<file path="config.mk">
export PLATFORM = asap7
export DESIGN_NAME = param_sync_fifo
export DESIGN_NICKNAME = d
export VERILOG_FILES = /design/src/rtl/param_sync_fifo.sv
export SDC_FILE = /design/constraint.sdc
export NUM_CORES = 1
export LEC_CHECK = 0
export ABC_AREA = 1
export BUFFER_PORTS_ARGS = -buffer_cell BUFx2_ASAP7_75t_R
export CAP_MARGIN = 20
export CELL_PAD_IN_SITES_DETAIL_PLACEMENT = 1
export CELL_PAD_IN_SITES_GLOBAL_PLACEMENT = 2
export CORE_ASPECT_RATIO = 1.25
export CORE_MARGIN = 1.5
export CORE_UTILIZATION = 30
export CORNER = BC
export CTS_BUF_LIST = BUFx8_ASAP7_75t_R
export CTS_CLUSTER_SIZE = 14
export DETAILED_ROUTE_END_ITERATION = 8
export GPL_ROUTABILITY_DRIVEN = 0
export PLACE_DENSITY = 0.67
export SYNTH_ARGS = -nofsm -noshare
export SYNTH_HDL_FRONTEND = slang
export SYNTH_SLANG_ARGS = --single-unit
</file>
<file path="constraint.sdc">
# times in ps, capacitances in fF
create_clock -name wclk -period 270 [get_ports wclk]
set_input_delay 0 -clock wclk [delete_from_list [all_inputs] [get_ports wclk]]
set_output_delay 0 -clock wclk [all_outputs]
set_load 0.5 [all_outputs]
</file>
<file path="src/rtl/param_sync_fifo.sv">
// Parametrised single-clock FIFO with optional first-word-fall-through read,
// almost-full/almost-empty thresholds, occupancy count, flush and sticky error flags.
module param_sync_fifo #(
  parameter int WIDTH    = 8,
  parameter int DEPTH    = 16,
  parameter int FWFT     = 0,
  parameter int AF_LEVEL = DEPTH - 2,
  parameter int AE_LEVEL = 2
) (
  input  logic                     wclk,
  input  logic                     wrst_n,
  input  logic                     fifo_flush,
  input  logic                     fifo_push,
  input  logic [WIDTH-1:0]         fifo_in,
  input  logic                     fifo_pop,
  output logic [WIDTH-1:0]         fifo_out,
  output logic                     fifo_valid,
  output logic                     fifo_full,
  output logic                     fifo_empty,
  output logic                     fifo_almost_full,
  output logic                     fifo_almost_empty,
  output logic [$clog2(DEPTH):0]   fifo_count,
  output logic                     fifo_ovf,
  output logic                     fifo_udf
);

  localparam int AW = $clog2(DEPTH);
  localparam int CW = AW + 1;

  logic [WIDTH-1:0] mem [DEPTH];

  logic [AW-1:0] wr_ptr_reg;
  logic [AW-1:0] rd_ptr_reg;
  logic [CW-1:0] count_reg;
  logic [CW-1:0] count_next;
  logic          full_reg;
  logic          empty_reg;
  logic          af_reg;
  logic          ae_reg;
  logic          ovf_reg;
  logic          udf_reg;
  logic          push_ok;
  logic          pop_ok;

  // A full FIFO still accepts a push when the same edge frees a slot.
  always_comb begin
    pop_ok     = fifo_pop & ~empty_reg;
    push_ok    = fifo_push & (~full_reg | pop_ok);
    count_next = count_reg;
    if (push_ok && !pop_ok) begin
      count_next = count_reg + CW'(1);
    end else if (pop_ok && !push_ok) begin
      count_next = count_reg - CW'(1);
    end
  end

  always_ff @(posedge wclk) begin
    if (wrst_n && !fifo_flush && push_ok) begin
      mem[wr_ptr_reg] <= fifo_in;
    end
  end

  always_ff @(posedge wclk) begin
    if (!wrst_n || fifo_flush) begin
      wr_ptr_reg <= '0;
      rd_ptr_reg <= '0;
      count_reg  <= '0;
      full_reg   <= 1'b0;
      empty_reg  <= 1'b1;
      af_reg     <= 1'b0;
      ae_reg     <= 1'b1;
      ovf_reg    <= 1'b0;
      udf_reg    <= 1'b0;
    end else begin
      if (push_ok) begin
        wr_ptr_reg <= wr_ptr_reg + AW'(1);
      end
      if (pop_ok) begin
        rd_ptr_reg <= rd_ptr_reg + AW'(1);
      end
      count_reg <= count_next;
      full_reg  <= (count_next == CW'(DEPTH));
      empty_reg <= (count_next == '0);
      af_reg    <= (count_next >= CW'(AF_LEVEL));
      ae_reg    <= (count_next <= CW'(AE_LEVEL));
      if (fifo_push && full_reg && !pop_ok) begin
        ovf_reg <= 1'b1;
      end
      if (fifo_pop && empty_reg) begin
        udf_reg <= 1'b1;
      end
    end
  end

  generate
    if (FWFT != 0) begin : g_fwft
      // Head word is shown combinationally; popping advances to the next entry.
      assign fifo_out   = mem[rd_ptr_reg];
      assign fifo_valid = ~empty_reg;
    end else begin : g_std
      logic [WIDTH-1:0] out_reg;
      logic             valid_reg;

      // Flush clears the valid strobe but keeps the last word on the output.
      always_ff @(posedge wclk) begin
        if (!wrst_n) begin
          out_reg   <= '0;
          valid_reg <= 1'b0;
        end else if (fifo_flush) begin
          valid_reg <= 1'b0;
        end else begin
          valid_reg <= pop_ok;
          if (pop_ok) begin
            out_reg <= mem[rd_ptr_reg];
          end
        end
      end

      assign fifo_out   = out_reg;
      assign fifo_valid = valid_reg;
    end
  endgenerate

  assign fifo_full         = full_reg;
  assign fifo_empty        = empty_reg;
  assign fifo_almost_full  = af_reg;
  assign fifo_almost_empty = ae_reg;
  assign fifo_count        = count_reg;
  assign fifo_ovf          = ovf_reg;
  assign fifo_udf          = udf_reg;

endmodule

</file>
=== Word-level counts from Yosys, hierarchy flattened ===
Memory sizes are Yosys's and may differ from the RTL's. A register that Yosys moved wholly into a read port is not among the register bits.
Cells that the tools add are included.

* Register bits: 20
* RAM bits: 128
* Bits of input ports: 13
* Memories kept: 1

{| class="wikitable"
|+ Memory list
! memory !! words !! bits a word !! read ports !! clocked after memory_dff !! write ports !! RTL line !! source
|-
| mem || 16 || 8 || 1 || 1 || 1 || 30 || <nowiki>logic [WIDTH-1:0] mem [DEPTH];</nowiki>
|}

* Add/sub/neg operators: 4
* Reductions and logical operators: 16
* Mux-type cells: 4
* $lt $le $gt $ge: 2
* Bitwise operators: 7
* Eq/ne operators: 1

{| class="wikitable"
|+ Operator list
! cell !! number
|-
| $mux W5 || 2
|-
| $add A4 B1 Y4 const B || 2
|-
| $logic_and A1 B1 Y1 || 7
|-
| $add A5 B1 Y5 const B || 1
|-
| $eq A5 B5 Y1 const B || 1
|-
| $ge A5 B4 Y1 const B || 1
|-
| $le A5 B2 Y1 const B || 1
|-
| $logic_not A1 Y1 || 5
|-
| $logic_not A5 Y1 || 1
|-
| $sub A5 B1 Y5 const B || 1
|-
| $not A1 Y1 || 4
|-
| $and A1 B1 Y1 || 2
|-
| $mux W1 || 2
|-
| $reduce_and A2 Y1 || 1
|-
| $reduce_or A2 Y1 || 1
|-
| $logic_or A1 B1 Y1 || 1
|-
| $or A1 B1 Y1 || 1
|}

=== Longest topological paths before layout ===
Gate-level depths: netlist of run 1.

* Depth in word-level cells: 9
* Mapped depth: 9
* Mapped depth without buffers: 9

=== Least setup slack after synthesis of run 1 ===
No wires, ideal clock.

* Kind: register to register
* Start: reg empty_reg (netlist: fifo_empty)
* End: mem mem[15][5]
* Arrival time: 193.3 ps
* Setup slack: 61.6 ps
* Library setup time: 15.1 ps
* Period minus slack after synthesis: 208.4 ps
* Path buffers: 1
* Cell stages (with the launch flop): 9
* Path through: DFFHQNx1 NAND2x2 AO21x2 INVx3 AND3x4 NAND2x2 BUFx6f NAND2x1 OA21x2

* Longest elaborated chain between the ends: 7

{| class="wikitable"
|+ Ends and longest elaborated chain
! element !! RTL line !! source
|-
| start, declared || 37 || <nowiki>logic empty_reg;</nowiki>
|-
| start signal, assigned || 83 || <nowiki>empty_reg <= (count_next == '0);</nowiki>
|-
| $not A1 Y1 || 47 || <nowiki>pop_ok = fifo_pop & ~empty_reg;</nowiki>
|-
| $and A1 B1 Y1 || 47 ||
|-
| $or A1 B1 Y1 || 48 || <nowiki>push_ok = fifo_push & (~full_reg | pop_ok);</nowiki>
|-
| $and A1 B1 Y1 || 48 ||
|-
| $logic_and A1 B1 Y1 || 58 || <nowiki>if (wrst_n && !fifo_flush && push_ok) begin</nowiki>
|-
| $mux W1 || 58 ||
|-
| $mux W1 (implied by the code) || 59 || <nowiki>mem[wr_ptr_reg] <= fifo_in;</nowiki>
|-
| end, declared || 30 ||
|}

No other way between the ends.

=== Worst setup path in the final report of run 1 ===
* Start: reg empty_reg (netlist: fifo_empty)
* End: mem mem[15][0]

Same word-level chain as after synthesis.

==> results.cfg, run 1 <==
[floorplan]
fp-row-count = 81
dieWidth_um = 20.8
ioPinCount = 33
dieArea_sq_um = 524
start_util_pct = 30.5
dieHeight_um = 25.2
core_area_sq_um = 389

[global_route]
grt_pass1_wl_mm = 4.40
grt_max_degree = 68
grt_pass1_vias = 7514
grtUsageTotal_pct = 6.83
overflow = 0

[final_layout]
final_cells = 1157
top_register = mem
drive_above_1_share_pct = 30.4
final_area_sq_um = 129
n_antenna_cell = 0
largest_reg_flops = 128
fillers = 2212
nets = 995
syn2layout_area_growth_pct = 8.84

[sta]
hold_violations = 0
setup_tns_ps = 0
period_needed_ps = 223
finalCritPeriodShare_pct = 82.5
max_slew.worst_pin.slew_ps = 131
rsz0062_at_grt = no
finalMaxSlewViolations = 0
setup_slack_ps = 47.2
finalSetupViolations = 0
max_freq_mhz = 4490
fin_skew_ps = 6.08
slew_headroom_pct = 59.2

[worst_hold_path]
hold_start = fifo_pop
hold_class = input port to flop

[logic_synthesis]
ys.flop_type = DFFHQNx1
yosysTopAreaCell = DFFHQNx1
synthTopCellsByArea = DFFHQNx1, NOR2x1, OA21x2, AO21x1, NAND2x1
synth_cells = 948
ys_ff_latch = 156
synth.distinct_cells = 24
ys_warn_count = 1
syn_nets = 961
synth_area_sq_um = 119
avgSynthCellArea_sq_um = 0.125
synth_seq_area_share_pct = 38.4
yosysTopAreaCellShare_pct = 38.4
synthArstFlopShare_pct = 0

[worst_setup_path]
path_buf_inv = 1
crit_top_cell = NAND2x2
crit_fanout = 16
cp.required_ps = 310
crit_path_start_kind = flop
crit_family = simple AND/OR/NAND/NOR gates
slowest_stage = DFFHQNx1
r2r-start = fifo_empty
critPathLaunch = fifo_empty
max_stage_delay_ps = 55
endpoint_kind = flop
worstPathArrival_ps = 263
worstPathCellList = NAND2x2, AO21x2, INVx3, AND3x4, NAND2x2, NAND2x1, OA21x2
path_class = flop to flop

[clock_network]
cts.sinks = 156
cts_tree = done
clk_pin_slew_ps = 15
clk_latency_ps = 53
cts-root-buf = BUFx8
postCtsSetupRepairBufs = 0
clockBufferDepth = 2
cts_buffers = 17
cts-hold-fix-buffers = 28
cts_resized = 0
htree_levels = 4

[power]
vdd_drop_max_v = 0.00424
p_leak_nw = 82.8
power_mw = 1.85
power_density_nw_per_um2 = 14300

[placed_design]
post-place-ws_ps = 47.9
port_buffers = 32
placed_area_sq_um = 122
place_inst = 1096
dpl.hpwl_mm = 1.89

[outcome]
outcome = completed

[routing]
drt-m2-wl_mm = 1.27
wl_mm = 2.93
ant_nets = 0
first_pass_iters = 3
vias = 7967
viasPerCell = 6.89
wl_m3_mm = 1.50
dr.first_iter.drc_count = 110
drc = 0
wl_m4_um = 124
routedWlPerCell_um = 2.54

[flow_run]
drv.max_cap_violation_count = 0
[cell usage in the layout, fill, tap and decap left out, drive strengths merged]
cell type  count
NOR2         209
DFFHQN       156
OA21         148
AO21         125
BUF          102
NAND2         80
INV           56
AOI21         45
NAND3         22
AND2          22
AND3           9
OAI21          8
OR4            4
AND4           3
XOR2           3
AOI211         1
XNOR2          1
NOR3           1
[where the power goes]
group | internal, mW | total (mW) | switching, mW
Sequential | 0.916 | 0.933 | 0.0175
Clock | 0.369 | 0.713 | 0.344
Combinational | 0.0905 | 0.200 | 0.109
Total | 1.37 | 1.85 | 0.470
[per-stage QoR]
stage / util (%) / hold WS [ps]
global route: 33.2 / 3.38
CTS: 33.2 / 0.445
finish: 33.2 / 4.49
global placement: 31.5 / 33.3
floorplan: - / 10.1
detailed placement: 31.5 / 34.1
[area by class of cell]
cell class | instances | area, sq um | share of cell area [%]
Inverter | 45 | 2.07 | 1.60
Timing Repair Buffer | 81 | 6.37 | 4.94
Sequential cell | 156 | 45.5 | 35.3
Tap cell | 162 | 4.72 | 3.66
Clock inverter | 11 | 0.802 | 0.621
Multi-Input combinational cell | 681 | 65.9 | 51.1
Clock buffer | 21 | 3.67 | 2.85
[worst paths after layout]
path / endpoint / slack, ps / cells past startpoint
max: mem[15][0] / 47 / 7
min: fifo_valid / 4 / 5
max reg2reg: mem[15][0] / 47 / 7
min reg2reg: mem[7][1] / 45 / 2
[logic make-up after synthesis]
logic type	Yosys count	share of synthesized area, %
xor gates and xnor gates	4	0.541
and+or+nand+nor	350	27.7
DFF	156	38.4
AOI/OAI and AO/OA	327	27.3
buffers and inverters	111	6.04
[synth_stat cells, types with 5 or more instances]
library cell	n
NOR2x1	209
DFFHQNx1	156
OA21x2	148
AO21x1	124
NAND2x1	75
BUFx2	62
AOI21x1	45
INVx1	41
AND2x2	22
NAND3x1	22
AND3x1	8
OAI21x1	8
NAND2x2	5
[metal layers]
layer  part of all wire, %  vias to the layer above  global-route usage [%]
M2                      43                     4533                    15.9
M1                       -                     3186                       -
M3                      51                      222                    14.3
M4                     4.2                       26                    1.37
M7                       0                        -                       0
M5                     1.5                        0                    1.56
M6                       0                        0                       0
[worst min-delay path, cell delays in order]
cell	delay [ps]
BUFx2	11
BUFx2	16
BUFx2	16
NAND2x2	12
NOR2x1	11
Power figures use the tool's default switching activity.
==> run 2: changes to the inputs <==
clock period = 230 ps   (was 270 ps; I/O delays follow)
==> run 2 against run 1 <==
Compared with the run above:
- register-to-register slack lost 23 ps
- combinational power grew 19%
- worst setup slack lost 23 ps
- non-clock buffer count grew 3
- flip-flop and latch count is the same
- wire length grew 2.1%
- utilization grew 0.064 points
- clock-buffer cell count shrank 1
- cell count grew 0.17%
- global-route usage grew 0.20 points
- power grew 16%
- critical path type unchanged
- highest routed layer unchanged
==> results.cfg, run 2 (same netlist as run 1, synthesis figures left out) <==
[routing]
viasPerCell = 6.86
routedWlPerCell_um = 2.59
wl_mm = 3.00
vias = 7948
drc = 0
ant_nets = 0
dr.first_iter.drc_count = 175
first_pass_iters = 3

[floorplan]
fp-row-count = 81
start_util_pct = 30.5
core_area_sq_um = 389
dieHeight_um = 25.2
dieArea_sq_um = 524
ioPinCount = 33
dieWidth_um = 20.8

[outcome]
outcome = completed

[power]
vdd_drop_max_v = 0.00422
p_leak_nw = 83.8
power_density_nw_per_um2 = 16500

[global_route]
grtUsageTotal_pct = 7.02
grt_pass1_vias = 7675
overflow = 0
grt_pass1_wl_mm = 4.51
grt_max_degree = 68

[sta]
finalSetupViolations = 0
slew_headroom_pct = 73.2
max_freq_mhz = 4860
hold_violations = 0
period_needed_ps = 206
rsz0062_at_grt = no
hold_slack_ps = 4.72
fin_skew_ps = 3.61
finalCritPeriodShare_pct = 89.5
setup_tns_ps = 0
finalMaxSlewViolations = 0
max_slew.worst_pin.slew_ps = 85.6

[clock_network]
cts.sinks = 156
htree_levels = 4
clockBufferDepth = 2
cts_buffers = 17
postCtsSetupRepairBufs = 0
cts-root-buf = BUFx8
cts_tree = done
clk_latency_ps = 50
clk_pin_slew_ps = 13

[worst_setup_path]
critPathLaunch = fifo_empty
r2r_setup_slack_ps = 24
slowest_stage = DFFHQNx1
crit_path_start_kind = flop
critPathCapture = mem[14][3]
crit_fanout = 8
crit_top_cell = NOR2x1
timing.rr.end = mem[14][3]
reg2reg_depth = 7
r2r-start = fifo_empty
endpoint_kind = flop
worstPathCellList = NAND2x2, AO21x2, INVx3, AND4x2, NAND2x1, NOR2x1, NOR2x1
path_class = flop to flop
worstPathArrival_ps = 246
cp.required_ps = 270
max_stage_delay_ps = 44

[flow_run]
drv.max_cap_violation_count = 0

[placed_design]
dpl.hpwl_mm = 1.92
port_buffers = 32

[final_layout]
final_common_cell = NOR2x1
nets = 998
top_register = mem
drive_above_1_share_pct = 30.1
fillers = 2218
layout_common_cells = NOR2x1, DFFHQNx1, OA21x2
multi_input_area_sq_um = 65.9
n_antenna_cell = 0
seqCellArea_sq_um = 45.5
largest_reg_flops = 128
syn2layout_area_growth_pct = 9.05

[worst_hold_path]
hold_class = input port to flop
hold_depth = 4
run 2: power breakdown:
| part | internal (mW) | switching [mW] |
|---|---|---|
| logic | 0.107 | 0.131 |
| clock network | 0.408 | 0.391 |
| registers | 1.08 | 0.0200 |
| total | 1.59 | 0.542 |
run 2: per-stage QoR:
stage               area (sq um)  std cells  utilization (%)  setup slack [ps]  power, mW
floorplan                    119        948                -              21.6       1.32
global placement             123       1100             31.7              24.5       1.36
detailed placement           123       1100             31.7              21.5       1.36
CTS                          129       1159             33.3              24.5       2.15
global route                 129       1159             33.3              14.3       2.19
finish                       129       1159             33.3              24.1       2.13
run 2: per-layer routing:
layer / wire [um] / share of wire (%) / global-route usage (%) / vias to the layer above
M2: 1310 / 44 / 16.0 / 4546
M4: 121 / 4.0 / 1.57 / 29
M7: 0 / 0 / 0 / -
M6: 0 / 0 / 0 / 0
M3: 1530 / 51 / 14.9 / 182
M1: - / - / - / 3191
M5: 42 / 1.4 / 1.48 / 0
run 2: what timing repair did:
action	4_1_cts	5_1_grt
hold endpoints to repair	141	0
hold buffers	28	0
resized for setup	0	0
run 2: worst min path at each step:
stage | end | slack, ps | startpoint
after global placement | fifo_valid | 34 | fifo_pop
after CTS | mem[0][4] | 0.5 | fifo_in[4]
after floorplan | fifo_valid | 10 | fifo_pop
final | mem[0][4] | 5 | fifo_in[4]
after global routing | fifo_count[1] | 4 | fifo_flush
after detailed placement | fifo_valid | 34 | fifo_pop
run 2: worst max-delay path: cells and delay by family, from the launching register on:
family / cells / cell delay, ps
DFF: 1 / 44
buffers and inverters: 1 / 12
AOI/OAI and AO/OA: 1 / 26
and+or+nand+nor: 5 / 108
run 2: final cells by class:
class / instances / area share, %
multi-input cells: 681 / 51.0
flip-flops and latches: 156 / 35.2
repair buffers: 84 / 5.37
well taps: 162 / 3.65
clock buffers: 20 / 2.71
inverters: 45 / 1.60
clock inverters: 11 / 0.507
